### config.mk
export PLATFORM = asap7
export DESIGN_NAME = keypad_scanner_flat
export DESIGN_NICKNAME = d
export VERILOG_FILES = /design/src/rtl/keypad_scanner_if.sv /design/src/rtl/keypad_scanner.sv /design/src/flat_wrapper.sv
export SDC_FILE = /design/constraint.sdc
export NUM_CORES = 1
export LEC_CHECK = 0
export BUFFER_PORTS_ARGS = -buffer_cell BUFx4_ASAP7_75t_R
export CORE_MARGIN = 1
export CORE_UTILIZATION = 58
export CORNER = WC
export CTS_CLUSTER_DIAMETER = 10
export DETAILED_ROUTE_END_ITERATION = 8
export PLACE_DENSITY = 0.81
export SETUP_SLACK_MARGIN = 30.0
export SYNTH_ARGS = -nofsm -noshare
export SYNTH_HDL_FRONTEND = slang
export SYNTH_SLANG_ARGS = --single-unit
### constraint.sdc
# times in ps, capacitances in fF
create_clock -name clk -period 595 [get_ports clk]
set_input_delay 59.5 -clock clk [delete_from_list [all_inputs] [get_ports clk]]
set_output_delay 59.5 -clock clk [all_outputs]
set_load 10 [all_outputs]
### src/rtl/keypad_scanner_if.sv
// rtl/keypad_scanner_if.sv - keypad matrix lines and entry-register bus
// Purpose: bundles the keypad matrix wiring and the digit-entry outputs.
// Ports:   col_n     - column sense lines, active-low
//          clear     - synchronous clear of the entry register
//          row_n     - row drive, one bit low
//          key_code  - last accepted hex digit
//          key_valid - one-clk pulse per accepted key
//          data      - 32-bit entry register, newest digit in [3:0]
//          state     - debug FSM state
// Modports: master = scanner side, slave = keypad/consumer side.
interface keypad_scanner_if;
   logic [3:0]  col_n;
   logic        clear;
   logic [3:0]  row_n;
   logic [3:0]  key_code;
   logic        key_valid;
   logic [31:0] data;
   logic [1:0]  state;

   modport master (
      input  col_n, clear,
      output row_n, key_code, key_valid, data, state
   );

   modport slave (
      output col_n, clear,
      input  row_n, key_code, key_valid, data, state
   );
endinterface

### src/rtl/keypad_scanner.sv
// rtl/keypad_scanner.sv - scanned 4x4 hex keypad with debounce and entry register
// Purpose: drives one row low at a time, debounces presses and releases on the
//          scan tick, and shifts each accepted digit into a 32-bit register.
// Ports:   clk   - system clock
//          rst_n - asynchronous active-low reset
//          kp    - keypad_scanner_if.master (col_n, clear in;
//                  row_n, key_code, key_valid, data, state out)
module keypad_scanner #(
   parameter int SCAN_DIV_W     = 15,
   parameter int DEBOUNCE_TICKS = 4
) (
   input logic              clk,
   input logic              rst_n,
   keypad_scanner_if.master kp
);

   localparam int CNT_W = (DEBOUNCE_TICKS < 2) ? 1 : $clog2(DEBOUNCE_TICKS + 1);

   typedef enum logic [1:0] {
      ST_SCAN     = 2'd0,
      ST_DEBOUNCE = 2'd1,
      ST_RELEASE  = 2'd2
   } state_t;

   logic [3:0]            sync1, cs;
   logic [SCAN_DIV_W-1:0] div;
   state_t                st, st_nxt;
   logic [1:0]            rowi, rowi_nxt;
   logic [3:0]            row_n_q;
   logic [1:0]            cand, cand_nxt;
   logic [CNT_W-1:0]      deb_cnt, cnt_nxt, cnt_inc;
   logic [3:0]            code_q, code_nxt;
   logic                  valid_q, valid_nxt;
   logic [31:0]           data_q, data_nxt;
   logic                  tick, any_low, accept;
   logic [1:0]            low_col;
   logic [3:0]            digit;

   // Lowest-index pressed column wins when several keys share the row.
   function automatic logic [1:0] find_low(input logic [3:0] c);
      if (!c[0])      return 2'd0;
      else if (!c[1]) return 2'd1;
      else if (!c[2]) return 2'd2;
      else            return 2'd3;
   endfunction

   function automatic logic [3:0] key_map(input logic [1:0] r, input logic [1:0] c);
      case ({r, c})
         4'h0: return 4'h1;  4'h1: return 4'h2;  4'h2: return 4'h3;  4'h3: return 4'hA;
         4'h4: return 4'h4;  4'h5: return 4'h5;  4'h6: return 4'h6;  4'h7: return 4'hB;
         4'h8: return 4'h7;  4'h9: return 4'h8;  4'hA: return 4'h9;  4'hB: return 4'hC;
         4'hC: return 4'hE;  4'hD: return 4'h0;  4'hE: return 4'hF;  default: return 4'hD;
      endcase
   endfunction

   assign tick    = &div;
   assign any_low = ~&cs;
   assign low_col = find_low(cs);
   assign cnt_inc = deb_cnt + 1'b1;
   // In DEBOUNCE an accept requires low_col == cand, so low_col is always the
   // column being accepted.
   assign digit   = key_map(rowi, low_col);

   always_ff @(posedge clk or negedge rst_n) begin
      if (!rst_n) begin
         sync1   <= 4'b1111;
         cs      <= 4'b1111;
         div     <= '0;
         st      <= ST_SCAN;
         rowi    <= 2'd0;
         row_n_q <= 4'b1110;
         cand    <= 2'd0;
         deb_cnt <= '0;
         code_q  <= 4'h0;
         valid_q <= 1'b0;
         data_q  <= 32'h0;
      end else begin
         sync1   <= kp.col_n;
         cs      <= sync1;
         div     <= div + 1'b1;
         st      <= st_nxt;
         rowi    <= rowi_nxt;
         row_n_q <= ~(4'b0001 << rowi_nxt);
         cand    <= cand_nxt;
         deb_cnt <= cnt_nxt;
         code_q  <= code_nxt;
         valid_q <= valid_nxt;
         data_q  <= data_nxt;
      end
   end

   always_comb begin
      st_nxt    = st;
      rowi_nxt  = rowi;
      cand_nxt  = cand;
      cnt_nxt   = deb_cnt;
      code_nxt  = code_q;
      valid_nxt = 1'b0;
      data_nxt  = data_q;
      accept    = 1'b0;

      if (tick) begin
         case (st)
            ST_SCAN: begin
               if (any_low) begin
                  cand_nxt = low_col;
                  cnt_nxt  = CNT_W'(1);
                  if (DEBOUNCE_TICKS == 1) accept = 1'b1;
                  else                     st_nxt = ST_DEBOUNCE;
               end else begin
                  rowi_nxt = rowi + 2'd1;
               end
            end
            ST_DEBOUNCE: begin
               if (any_low && (low_col == cand)) begin
                  if (cnt_inc == CNT_W'(DEBOUNCE_TICKS)) accept  = 1'b1;
                  else                                   cnt_nxt = cnt_inc;
               end else begin
                  st_nxt   = ST_SCAN;
                  rowi_nxt = rowi + 2'd1;
                  cnt_nxt  = '0;
               end
            end
            ST_RELEASE: begin
               if (!any_low) begin
                  if (cnt_inc == CNT_W'(DEBOUNCE_TICKS)) begin
                     st_nxt   = ST_SCAN;
                     rowi_nxt = rowi + 2'd1;
                     cnt_nxt  = '0;
                  end else begin
                     cnt_nxt = cnt_inc;
                  end
               end else begin
                  cnt_nxt = '0;
               end
            end
            default: begin
               st_nxt  = ST_SCAN;
               cnt_nxt = '0;
            end
         endcase
      end

      if (accept) begin
         code_nxt  = digit;
         valid_nxt = 1'b1;
         data_nxt  = {data_q[27:0], digit};
         st_nxt    = ST_RELEASE;
         cnt_nxt   = '0;
      end

      // Clear wins over a same-cycle shift; key_code/key_valid are unaffected.
      if (kp.clear) data_nxt = 32'h0;
   end

   assign kp.row_n     = row_n_q;
   assign kp.key_code  = code_q;
   assign kp.key_valid = valid_q;
   assign kp.data      = data_q;
   assign kp.state     = st;

endmodule

### src/flat_wrapper.sv
// flat-port wrapper written by rule: the top's interface ports become plain ports
module keypad_scanner_flat 
#(
   parameter int SCAN_DIV_W     = 15,
   parameter int DEBOUNCE_TICKS = 4
)
  (clk, rst_n, kp_col_n, kp_clear, kp_row_n, kp_key_code, kp_key_valid, kp_data, kp_state);
  keypad_scanner_if kp_i ();
  input logic clk;
  input logic rst_n;
  input wire logic [$bits(kp_i.col_n)-1:0] kp_col_n;
  input wire logic [$bits(kp_i.clear)-1:0] kp_clear;
  output wire logic [$bits(kp_i.row_n)-1:0] kp_row_n;
  output wire logic [$bits(kp_i.key_code)-1:0] kp_key_code;
  output wire logic [$bits(kp_i.key_valid)-1:0] kp_key_valid;
  output wire logic [$bits(kp_i.data)-1:0] kp_data;
  output wire logic [$bits(kp_i.state)-1:0] kp_state;
  assign kp_i.col_n = kp_col_n;
  assign kp_i.clear = kp_clear;
  assign kp_row_n = kp_i.row_n;
  assign kp_key_code = kp_i.key_code;
  assign kp_key_valid = kp_i.key_valid;
  assign kp_data = kp_i.data;
  assign kp_state = kp_i.state;
  keypad_scanner #(.SCAN_DIV_W(SCAN_DIV_W), .DEBOUNCE_TICKS(DEBOUNCE_TICKS)) u_core (.clk(clk), .rst_n(rst_n), .kp(kp_i));
endmodule
# Yosys cells after proc, flatten, opt, wreduce, memory -nomap -nowiden
# Memory sizes are Yosys's and may differ from the RTL's.
# Index checks and enable logic that the tools add are counted.
[totals] inputBits=7 rom_bits=64 reg_bits=73 elab_cells=68 output_inout_bits=43 memories=1
[mem_list] name="(name not given)" words=16 width=4 read_ports=1 rd_clocked_by_memory_dff=0 wr=0 line_no="keypad_scanner.sv:48" rtl="case ({r, c})"
[classes] n_bitwise=2 n_reduce_logical=10 mux=31 eq_ne=9 n_shift=1 add_sub_neg=3
[ops] operator="32-bit 2-to-1 mux" count=2
[ops] operator="2-bit 2-to-1 mux" count=13
[ops] operator="3-bit 2-to-1 mux" count=7
[ops] operator="17-bit AND reduction" count=1
[ops] operator="15-bit by 1-bit adder with 15-bit output (second input constant)" count=1
[ops] operator="15-bit AND reduction" count=1
[ops] operator="2-bit case mux with 3 select lines" count=2
[ops] operator="3-bit case mux with 3 select lines" count=1
[ops] operator="1-bit 2-to-1 mux" count=6
[ops] operator="3-bit by 1-bit inequality test with 1-bit output (second input constant)" count=2
[ops] operator="3-bit by 2-bit inequality test with 1-bit output (second input constant)" count=2
[ops] operator="5-bit AND reduction" count=1
[ops] operator="4-bit by 3-bit inequality test with 1-bit output (second input constant)" count=1
[ops] operator="4-bit inverter" count=1
[ops] operator="4-bit AND reduction" count=1
[ops] operator="2-bit nonzero test" count=2
[ops] operator="1-bit by 2-bit << shifter with 4-bit output (first input constant)" count=1
[ops] operator="3-bit by 1-bit adder with 3-bit output (second input constant)" count=1
[ops] operator="3-bit == test (second input constant)" count=1
[ops] operator="3-bit AND reduction" count=1
[ops] operator="2-bit by 1-bit adder with 2-bit output (second input constant)" count=1
[ops] operator="2-bit by 1-bit == test with 1-bit output (second input constant)" count=1
[ops] operator="2-bit == test" count=1
[ops] operator="2-bit == test (second input constant)" count=1
[ops] operator="other kinds (4)" count=4

# Logic depth before layout (Yosys ltp)
# Gate-level depths: netlist of the first run.
[depth] word_depth=10 ltp_mapped=10 mapped_depth_nobuf=6

# Worst setup path after synthesis of the first run
# OpenSTA, ideal clock, no wires.
[synth_timing] path_kind="flip-flop to flip-flop" startpoint="register u_core.div[0]" endpoint="register u_core.data_q[20] (netlist: u_core.kp.data[20])" path_stages_with_launch=9 setup_ps=33.0 t_arrival_ps=530.3 setup_slack_ps=31.7 path_buffers=3 period_less_slack_ps=563.3 t_required_ps=562.0 cell_sequence="DFFASRHQNx1 -> OR5x1 -> OR3x2 -> NOR3x2 -> AND4x1 -> BUFx6f -> BUFx2 -> OA211x2 -> BUFx3"
[synth_via] elab_chain_cells=3
[synth_rtl] item="start: declaration" line_no="keypad_scanner.sv:26" rtl="logic [SCAN_DIV_W-1:0] div;"
[synth_rtl] item="start signal: assignment" line_no="keypad_scanner.sv:80" rtl="div <= div + 1'b1;"
[synth_rtl] item="15-bit AND reduction" line_no="keypad_scanner.sv:56" rtl="assign tick = &div;"
[synth_rtl] item="1-bit 2-to-1 mux" line_no="keypad_scanner.sv:102" rtl="if (tick) begin"
[synth_rtl] item="2-bit nonzero test (no source line)"
[synth_rtl] item="end signal: assignment" line_no="keypad_scanner.sv:88" rtl="data_q <= data_nxt;"
[synth_rtl] item="end: declaration" line_no="keypad_scanner.sv:34" rtl="logic [31:0] data_q, data_nxt;"
# No other way between the ends.
# A chain may end at the register's enable or synchronous reset.

# Worst setup path in the final report of the first run
[layout_timing] startpoint="register u_core.div[3]" endpoint="register u_core.data_q[12] (netlist: u_core.kp.data[12])"
# Same word-level chain as after synthesis.

==> results.py, run 1 <==
metrics = {
    "pwr": {
        "vdd_ir_drop_max_uv": 913,
        "switching_share_pct": 32.5,
        "pwr-share-seq_pct": 45.3,
        "p_comb_share_pct": 6.6,
        "power_frac_clock_pct": 48.0,
        "total_leakage_power_nw": 750,
        "powerDensity_mw_per_mm2": 2430,
        "p_sw_mw": 0.0490,
        "internal-power_mw": 0.101,
        "finalPower_mw": 0.151,
    },
    "sta": {
        "fin_ws_ps": 52.0,
        "min_period_over_period_pct": 91.3,
        "setup-tns-final_ps": 0,
        "period_needed_ps": 543,
        "final-setup-viol-count": 0,
        "hold_viol_final": 0,
        "tightest_slew_ps": 229,
        "fin_skew_ps": 11.1,
        "slew_headroom_pct": 28.5,
        "rsz0062_at_grt": "false",
        "timing.fmax_mhz": 1840,
        "drv_slew": 0,
    },
    "critical_path": {
        "path_buf_inv": 1,
        "worst-path-stages": 7,
        "endpoint_kind": "flop",
        "startpoint_type": "flop",
        "slowest_delay_ps": 112,
        "cp.required_ps": 686,
        "cp_top_family": "simple AND/OR/NAND/NOR gates",
        "cp_max_fo": 24,
        "cp.arrival_ps": 634,
        "crit_start": "u_core.div[3]",
        "rr_startpoint": "u_core.div[3]",
        "path_class": "flop to flop",
        "worstPathCellList": "OR5x1, OR3x2, NOR3x2, AND4x1, BUFx6f, NAND2x1, OA211x2",
        "cp_slowest_cell": "DFFASRHQNx1",
        "worst_r2r_path_depth": 7,
    },
    "final_layout": {
        "filler_cell_count": 470,
        "final_core_util_pct": 71.4,
        "drive_gt1_share_pct": 32.8,
        "antenna_cells": 0,
        "syn_to_final_growth_pct": 17.9,
        "fin_nets": 466,
        "design_area_um2": 62.0,
        "seq_area_um2": 27.7,
        "multi_input_area_um2": 18.2,
    },
    "synth": {
        "ys_top_cells_by_area": "DFFASRHQNx1, OA211x2, NAND2x1",
        "avgSynthCellArea_um2": 0.150,
        "ys_types": 30,
        "syn-cell-area_um2": 52.6,
        "yosys-top-cells-count": "DFFASRHQNx1, INVx1, NAND2x1",
        "yosysWarnings": 1,
        "yosys.area.top_type": "DFFASRHQNx1",
        "yosysSeqAreaShare_pct": 52.6,
        "ys_ff_latch": 73,
        "yosysMostFrequentCell": "DFFASRHQNx1",
        "ys.flop_type": "DFFASRHQNx1",
        "yosysTopAreaCellShare_pct": 52.6,
        "synth_cells": 350,
        "async_flop_share_pct": 100,
    },
    "clocking": {
        "cts_buffers": 9,
        "path_clk_slew_ps": 60,
        "clk_latency_ps": 98,
        "cts_tree": "built",
        "postCtsSetupBuffers": 0,
        "htreeDepth": 3,
        "clkSinkCount": 73,
        "cts_buffer_depth": 2,
        "clockRootBuffer": "BUFx2",
    },
    "detailed_routing": {
        "ant_nets": 0,
        "via_per_inst": 6.21,
        "drt_wl_total_um": 836,
        "drtIter0Drc": 74,
        "wl_per_cell_um": 1.57,
        "vias": 3305,
        "first_pass_iters": 4,
        "route.detailed.drc": 0,
    },
    "global_route": {
        "grt_max_degree": 53,
        "grt_pass1_vias": 3103,
        "grt_pass1_wl_um": 1430,
        "grtUsageTotal_pct": 8.18,
        "grt-ovfl-total": 0,
    },
    "die": {
        "die_area_um2": 133,
        "initial_core_util_pct": 60.6,
        "rows": 34,
        "io_pins": 50,
        "core_um2": 86.8,
        "die_w_um": 11.5,
        "dieHeight_um": 11.5,
    },
    "status": {
        "status": "completed",
    },
    "placed_design": {
        "place_area_um2": 59.5,
        "port_buffers": 49,
        "dpl_worst_slack_ps": 61.7,
        "place_congestion": 0.526,
        "dpl.hpwl_um": 625,
    },
    "flow_run": {
        "cap_violations": 0,
    },
    "min_path": {
        "hold_class": "input port to async pin",
    },
}
-- sequential cells by signal, summed over array words and instances, names as in the netlist --
name	count
u_core.kp.row_n	4
u_core.sync1	4
u_core.rowi	2
u_core.cand	2
u_core.kp.data	32
u_core.kp.key_code	4
u_core.kp.key_valid	1
u_core.div	15
u_core.cs	4
u_core.deb_cnt	3
u_core.kp.state	2
-- worst reg2reg max path, stage by stage (launching register included) --
cell         delay (ps)
DFFASRHQNx1         112
OR5x1                95
OR3x2                81
NOR3x2               25
AND4x1               86
BUFx6f               63
NAND2x1              21
OA211x2              54
-- path summary, 6_finish.rpt --
kind / to / slack (ps)
setup reg to reg: u_core.kp.data[12] / 52
hold reg to reg: u_core.cs[2] / 66
max in group asynchronous: u_core.kp.key_code[3] / 402
setup / recovery: u_core.kp.data[12] / 52
min in group clk: u_core.sync1[2] / 18
hold / removal: u_core.kp.row_n[0] / 14
-- repair_timing --
item                      in CTS  in global routing
hold endpoints to repair      48                  4
hold buffers                  10                  1
gates resized for setup        0                  0
-- logic make-up (layout without fill, tap and decap cells) --
kind of cell           count (synthesis)  count (layout)  synth area share, %
buffers and inverters                104             146                 12.7
AO/OA/AOI/OAI                         76              76                 16.2
AND/OR/NAND/NOR                       84              84                 14.7
flip-flops                            73              73                 52.6
XOR/XNOR                              12              12                 3.66
other                                  1              73               0.0832
-- per-layer routing --
metal  GRT usage [%]  vias to the layer above  routed length (um)
M1                 -                     1250                   -
M2              17.8                     1805                 287
M3              17.3                      215                 435
M4              2.06                       35                  84
M5              2.84                        0                  29
M6                 0                        0                   0
M7                 0                        -                   0
-- power groups by stage --
stage	Sequential (mW)	Clock (mW)	Combinational [mW]
after global routing	0.0683	0.0763	0.0107
after floorplan	0.0701	0	0.00612
after CTS	0.0682	0.0726	0.00974
final	0.0683	0.0723	0.00999
after detailed placement	0.0706	0	0.00890
after global placement	0.0706	0	0.00882
-- stage by stage --
step / cells / hold slack (ps)
3_3_place_gp: 505 / 67.3
3_5_place_dp: 505 / 68.2
5_1_grt: 532 / 8.24
4_1_cts: 531 / 0.00311
6_report: 532 / 14.2
2_1_floorplan: 422 / 16.7
-- area by class of cell --
cell class                 count  area share, %
inverter                      61           4.33
clock buffer                  12           2.00
sequential                    73           44.6
multi-input combinational    172           29.4
timing repair buffer          69           10.7
clock inverter                 4          0.635
tie                           73           5.15
tap                           68           3.20
-- placed cells by master (no fill, tap or decap), drive strengths merged --
cell type / count
AND2: 12
AOI221: 1
XNOR2: 3
OR3: 11
AO221: 3
OR2: 3
AO21: 17
NOR2: 3
BUF: 81
AND3: 3
AOI21: 7
OA21: 6
NOR3: 1
TIEHI: 73
OR4: 5
AO32: 1
OAI21: 9
AOI211: 1
INV: 65
DFFASRHQN: 73
XOR2: 9
NAND2: 39
OA211: 31
OR5: 1
AND4: 6
No activity file was read; power rests on OpenSTA's default activity.
==> run 2: changes to the inputs <==
Settings changed: ABC_AREA set to 1, CORE_UTILIZATION 58 to 59, PLACE_DENSITY 0.81 to 0.82.
==> run 2 against run 1 <==
Against the previous run:
- worst hold slack worse by 1.6 ps
- sequential share of layout area is 5.6 points lower
- register-to-register slack better by 11 ps
- critical path depth is 2 higher
- first-iteration DRC count is 57% higher
- sequential power hardly changed
- clock power is 12% lower
- critical endpoint is now u_core.kp.data[11]
==> results.py, run 2 <==
metrics = {
    "pwr": {
        "power_frac_clock_pct": 43.7,
        "total_leakage_power_nw": 793,
        "powerDensity_mw_per_mm2": 2050,
        "p_comb_share_pct": 9.4,
        "finalPower_mw": 0.145,
        "pwr-share-seq_pct": 46.8,
        "internal-power_mw": 0.0920,
        "p_sw_mw": 0.0524,
        "vdd_ir_drop_max_uv": 1140,
        "switching_share_pct": 36.1,
    },
    "die": {
        "initial_core_util_pct": 61.1,
        "core_um2": 97.1,
        "rows": 36,
        "dieHeight_um": 12.0,
        "io_pins": 50,
        "die_w_um": 12.0,
        "die_area_um2": 145,
    },
    "detailed_routing": {
        "via_per_inst": 5.85,
        "wl_m4_um": 52,
        "vias": 3627,
        "wl_per_cell_um": 1.50,
        "first_pass_iters": 2,
        "drtIter0Drc": 116,
        "route.detailed.drc": 0,
        "drt_wl_total_um": 927,
        "wl_m3_um": 522,
        "ant_nets": 0,
        "m2_length_um": 328,
    },
    "placed_design": {
        "place_area_um2": 68.7,
        "dpl_worst_slack_ps": 68.7,
        "place_congestion": 0.526,
        "dp.cells": 592,
        "port_buffers": 49,
        "dpl.hpwl_um": 699,
    },
    "final_layout": {
        "design_area_um2": 70.9,
        "layout_commonest_cell": "INVx1",
        "fin_nets": 550,
        "antenna_cells": 0,
        "final_core_util_pct": 73.0,
        "largest_reg_flops": 32,
        "syn_to_final_growth_pct": 19.6,
        "mostFrequentLayoutCells": "INVx1, DFFASRHQNx1, TIEHIx1",
        "layout.cells.non_filler": 620,
        "drive_gt1_share_pct": 22.1,
    },
    "clocking": {
        "cts_resized": 0,
        "path_clk_slew_ps": 61,
        "clk_latency_ps": 100,
        "cts_buffers": 9,
        "htreeDepth": 3,
        "clockRootBuffer": "BUFx2",
        "cts_tree": "built",
        "cts_buffer_depth": 2,
        "clkSinkCount": 73,
    },
    "synth": {
        "yosys.area.top_type": "DFFASRHQNx1",
        "yosysSeqAreaShare_pct": 46.7,
        "synth_compound_area_share_pct": 13.1,
        "yosysMostFrequentCell": "INVx1",
        "ys_ff_latch": 73,
        "syn-cell-area_um2": 59.3,
        "avgSynthCellArea_um2": 0.146,
        "yosys-top-cells-count": "INVx1, DFFASRHQNx1, NAND2x1",
        "synth_fa_ha_area_share_pct": 0,
        "synth_comb_area_leader": "simple AND/OR/NAND/NOR gates",
        "synth_cells": 406,
        "yosysTopAreaCellShare_pct": 46.7,
        "synthXorXnorAreaFrac_pct": 3.52,
        "ys_types": 30,
        "ys_top_cells_by_area": "DFFASRHQNx1, NAND2x1, NOR2x1",
        "yosysWarnings": 1,
        "async_flop_share_pct": 100,
        "ys.flop_type": "DFFASRHQNx1",
        "synthSimpleGateAreaFrac_pct": 27.7,
    },
    "sta": {
        "min_period_over_period_pct": 89.3,
        "holdWs_ps": 12.6,
        "final-setup-viol-count": 0,
        "rsz0062_at_grt": "false",
        "drv_slew": 0,
        "fin_ws_ps": 63.5,
        "setup-tns-final_ps": 0,
        "hold_viol_final": 0,
        "slew_headroom_pct": 31.6,
        "timing.fmax_mhz": 1880,
        "period_needed_ps": 532,
        "tightest_slew_ps": 219,
        "fin_skew_ps": 11.2,
    },
    "global_route": {
        "grt_pass1_vias": 3588,
        "grtUsageTotal_pct": 8.30,
        "grt_max_degree": 47,
        "grt_pass1_wl_um": 1590,
        "grt-ovfl-total": 0,
    },
    "flow_run": {
        "cap_violations": 0,
    },
    "critical_path": {
        "cp.required_ps": 664,
        "path_class": "flop to flop",
        "endpoint_kind": "flop",
        "cp_max_fo": 12,
        "startpoint_type": "flop",
        "cp.arrival_ps": 601,
    },
    "status": {
        "status": "completed",
    },
    "min_path": {
        "hold_class": "input port to flop",
    },
}
## run 2: changes by cell type after synthesis, moves of 18 or more
cell / before / now
OA211x2: 31 / 1
NAND2x1: 39 / 61
NAND3x1: 0 / 20
BUFx3: 23 / 2
OAI21x1: 9 / 27
NOR2x1: 3 / 49
AOI21x1: 7 / 25
## run 2: area by class of cell
| type | instances | area [um2] |
|---|---|---|
| tie | 73 | 3.19 |
| clock inverter | 6 | 0.496 |
| timing repair buffer | 67 | 6.55 |
| inverter | 83 | 3.75 |
| sequential | 73 | 27.7 |
| multi-input combinational | 236 | 26.3 |
| clock buffer | 10 | 0.860 |
| fill | 535 | 26.2 |
| tap | 72 | 2.10 |
## run 2: worst max-delay path: stages, from the launching register on
cell,delay [ps]
DFFASRHQNx1,127
NOR2x2,48
XOR2x2,59
NAND2x1,25
NOR2x1,38
NAND2x2,28
NOR3x2,55
BUFx5,72
OAI21x1,21
NAND2x1,24
## run 2: kinds of logic (layout without fill, tap and decap cells)
logic type / Yosys count / in the layout
AOI/OAI and AO/OA: 67 / 67
xor gates and xnor gates: 13 / 13
buffers and inverters: 96 / 166
DFF: 73 / 73
other: 1 / 73
and+or+nand+nor: 156 / 156
## run 2: final timing paths
check	startpoint	end	slack, ps	cells past startpoint
worst min-delay path	kp_clear	u_core.kp.data[29]	13	2
max in group asynchronous	rst_n	u_core.kp.data[22]	375	4
worst max register to register	u_core.cs[0]	u_core.kp.data[11]	63	9
min in group asynchronous	rst_n	u_core.kp.data[10]	26	3
worst max-delay path	u_core.cs[0]	u_core.kp.data[11]	63	9
worst min register to register	u_core.sync1[2]	u_core.cs[2]	56	1
## run 2: per-layer routing
layer | share of wire, % | global-route usage [%]
M6 | 0 | 0
M5 | 2.6 | 2.41
M2 | 35 | 17.2
M3 | 56 | 18.6
M7 | 0 | 0
M4 | 5.6 | 2.12
## run 2: power by group through the flow
stage / combinational, mW / sequential [mW] / clock, mW
2_1_floorplan: 0.00888 / 0.0703 / 0
3_3_place_gp: 0.0124 / 0.0703 / 0
3_5_place_dp: 0.0125 / 0.0704 / 0
4_1_cts: 0.0133 / 0.0680 / 0.0646
5_1_grt: 0.0146 / 0.0680 / 0.0687
6_report: 0.0137 / 0.0680 / 0.0635
## run 2: what timing repair did
| action | in CTS | in global routing |
|---|---|---|
| setup buffers | 0 | 1 |
| endpoints found under the setup margin | 0 | 1 |
| hold endpoints to repair | 38 | 3 |
| hold buffers | 9 | 2 |
==> run 3: changes to the inputs <==
Settings changed: CORE_ASPECT_RATIO set to 1.25, GPL_ROUTABILITY_DRIVEN set to 0.
==> run 3 against run 2 <==
Against the previous run:
- register-to-register slack gained 2 ps
- cell area grew 0.97%
- via count grew 0.11%
- die area grew 0.17%
- maximum frequency grew 0.29%
- cell count grew 1.1%
- clock power grew 32%
- largest power group is now clock
- sequential share of layout area shrank 0.37 points
- utilization shrank 0.44 points
- critical path type unchanged
- count of clock-buffer cells in the layout grew 6
- the flow now finishes with violations (negative hold slack)
- flip-flop and latch count is the same
- critical endpoint is now u_core.kp.data[23]
- first-iteration DRC count shrank 10%
==> results.py, run 3 (synthesized netlist as in run 2, its figures left out) <==
metrics = {
    "die": {
        "rows": 41,
        "die_area_um2": 145,
        "io_pins": 50,
        "core_um2": 98.6,
        "die_w_um": 11.0,
        "dieHeight_um": 13.2,
        "initial_core_util_pct": 60.1,
    },
    "min_path": {
        "hold_class": "input port to async pin",
    },
    "placed_design": {
        "dpl.hpwl_um": 697,
        "dpl_worst_slack_ps": 67.1,
        "port_buffers": 49,
    },
    "status": {
        "violations": "negative hold slack",
        "status": "finished, violations left",
    },
    "detailed_routing": {
        "drt_wl_total_um": 904,
        "route.detailed.drc": 0,
        "ant_nets": 0,
        "wl_m3_um": 486,
        "drtIter0Drc": 104,
        "top_layer_used": "M5",
        "first_pass_iters": 4,
        "m2_length_um": 314,
        "via_per_inst": 5.79,
        "vias": 3631,
        "wl_per_cell_um": 1.44,
        "wl_m4_um": 77,
    },
    "final_layout": {
        "layout_commonest_cell": "INVx1",
        "fin_nets": 547,
        "syn_to_final_growth_pct": 20.8,
        "antenna_cells": 0,
        "filler_cell_count": 526,
        "largest_reg_flops": 32,
        "final_core_util_pct": 72.6,
        "drive_gt1_share_pct": 21.7,
        "mostFrequentLayoutCells": "INVx1, DFFASRHQNx1, TIEHIx1",
    },
    "sta": {
        "holdWs_ps": -1.28,
        "tightest_slew_ps": 253,
        "hold_viol_final": 1,
        "fin_skew_ps": 6.29,
        "min_period_over_period_pct": 89.1,
        "timing.fmax_mhz": 1890,
        "drv_slew": 0,
        "rsz0062_at_grt": "false",
        "setup-tns-final_ps": 0,
        "fin_ws_ps": 65.0,
        "period_needed_ps": 530,
        "slew_headroom_pct": 21.1,
        "final-setup-viol-count": 0,
    },
    "global_route": {
        "grt-ovfl-total": 0,
        "grt_max_degree": 51,
        "grt_pass1_wl_um": 1610,
        "grtUsageTotal_pct": 8.37,
        "grt_pass1_vias": 3583,
    },
    "clocking": {
        "cts_tree": "built",
        "cts_buffer_depth": 2,
        "clockRootBuffer": "BUFx4",
        "cts_resized": 0,
        "htreeDepth": 3,
        "clkSinkCount": 73,
        "cts_buffers": 9,
        "path_clk_slew_ps": 34,
        "clk_latency_ps": 91,
    },
    "pwr": {
        "vdd_ir_drop_max_uv": 1300,
        "total_leakage_power_nw": 805,
        "finalPower_mw": 0.165,
        "powerDensity_mw_per_mm2": 2310,
    },
    "critical_path": {
        "worstPathCellList": "NOR2x2, NAND2x2, NOR2x2, NAND3x2, INVx3, NAND3x2, BUFx6f, NOR2x1, AOI21x1",
        "path_class": "flop to flop",
        "startpoint_type": "flop",
        "cp_max_fo": 13,
        "cp.required_ps": 655,
        "slowest_delay_ps": 113,
        "cp_slowest_cell": "DFFASRHQNx1",
        "endpoint_kind": "flop",
        "cp.arrival_ps": 590,
    },
    "flow_run": {
        "cap_violations": 0,
    },
}
[run 3: final cells by class]
type | instances | area, um2 | area share (%)
clock buffer | 16 | 1.95 | 2.73
multi-input combinational | 236 | 26.3 | 36.7
inverter | 83 | 3.75 | 5.23
sequential | 73 | 27.7 | 38.7
tie | 73 | 3.19 | 4.46
timing repair buffer | 64 | 6.34 | 8.86
tap | 82 | 2.39 | 3.34
[run 3: worst paths after layout]
| path | startpoint | end | slack [ps] | depth (start not counted) |
|---|---|---|---|---|
| max in group asynchronous | rst_n | u_core.kp.data[10] | 419 | 2 |
| min reg2reg | u_core.sync1[0] | u_core.cs[0] | 68 | 1 |
| min | rst_n | u_core.kp.data[5] | -1 | 1 |
| max | u_core.div[0] | u_core.kp.data[23] | 65 | 9 |
| min in group clk | kp_clear | u_core.kp.data[2] | 19 | 2 |
| max reg2reg | u_core.div[0] | u_core.kp.data[23] | 65 | 9 |
[run 3: layer usage]
layer / vias to the layer above / track usage (%)
M5: 0 / 2.83
M1: 1424 / -
M2: 1997 / 18.3
M3: 177 / 17.2
M6: 0 / 0
M7: - / 0
M4: 33 / 2.68
[run 3: worst max-delay path, delay by kind of cell (launching register included)]
family,cells,cell delay [ps]
compound gates,1,22
buf+inv,2,92
simple gates,6,265
flops,1,113
[run 3: repair_timing]
item                      in CTS  in global routing
hold endpoints to repair       4                  4
hold buffers                   4                  4
setup buffers                  0                  0
[run 3: per-stage QoR]
step | std cells | cell area (um2)
finish | 627 | 71.6
detailed placement | 603 | 69.1
floorplan | 478 | 62.4
global route | 627 | 71.6
CTS | 623 | 71.3
global placement | 603 | 69.1
[run 3: report_power, final]
part           switching [mW]  total, mW  internal, mW  leakage [nW]
logic                 0.00982     0.0133       0.00281           626
registers            0.000464     0.0684        0.0678           144
clock network          0.0367     0.0838        0.0470          34.7
total                  0.0470      0.165         0.118           805
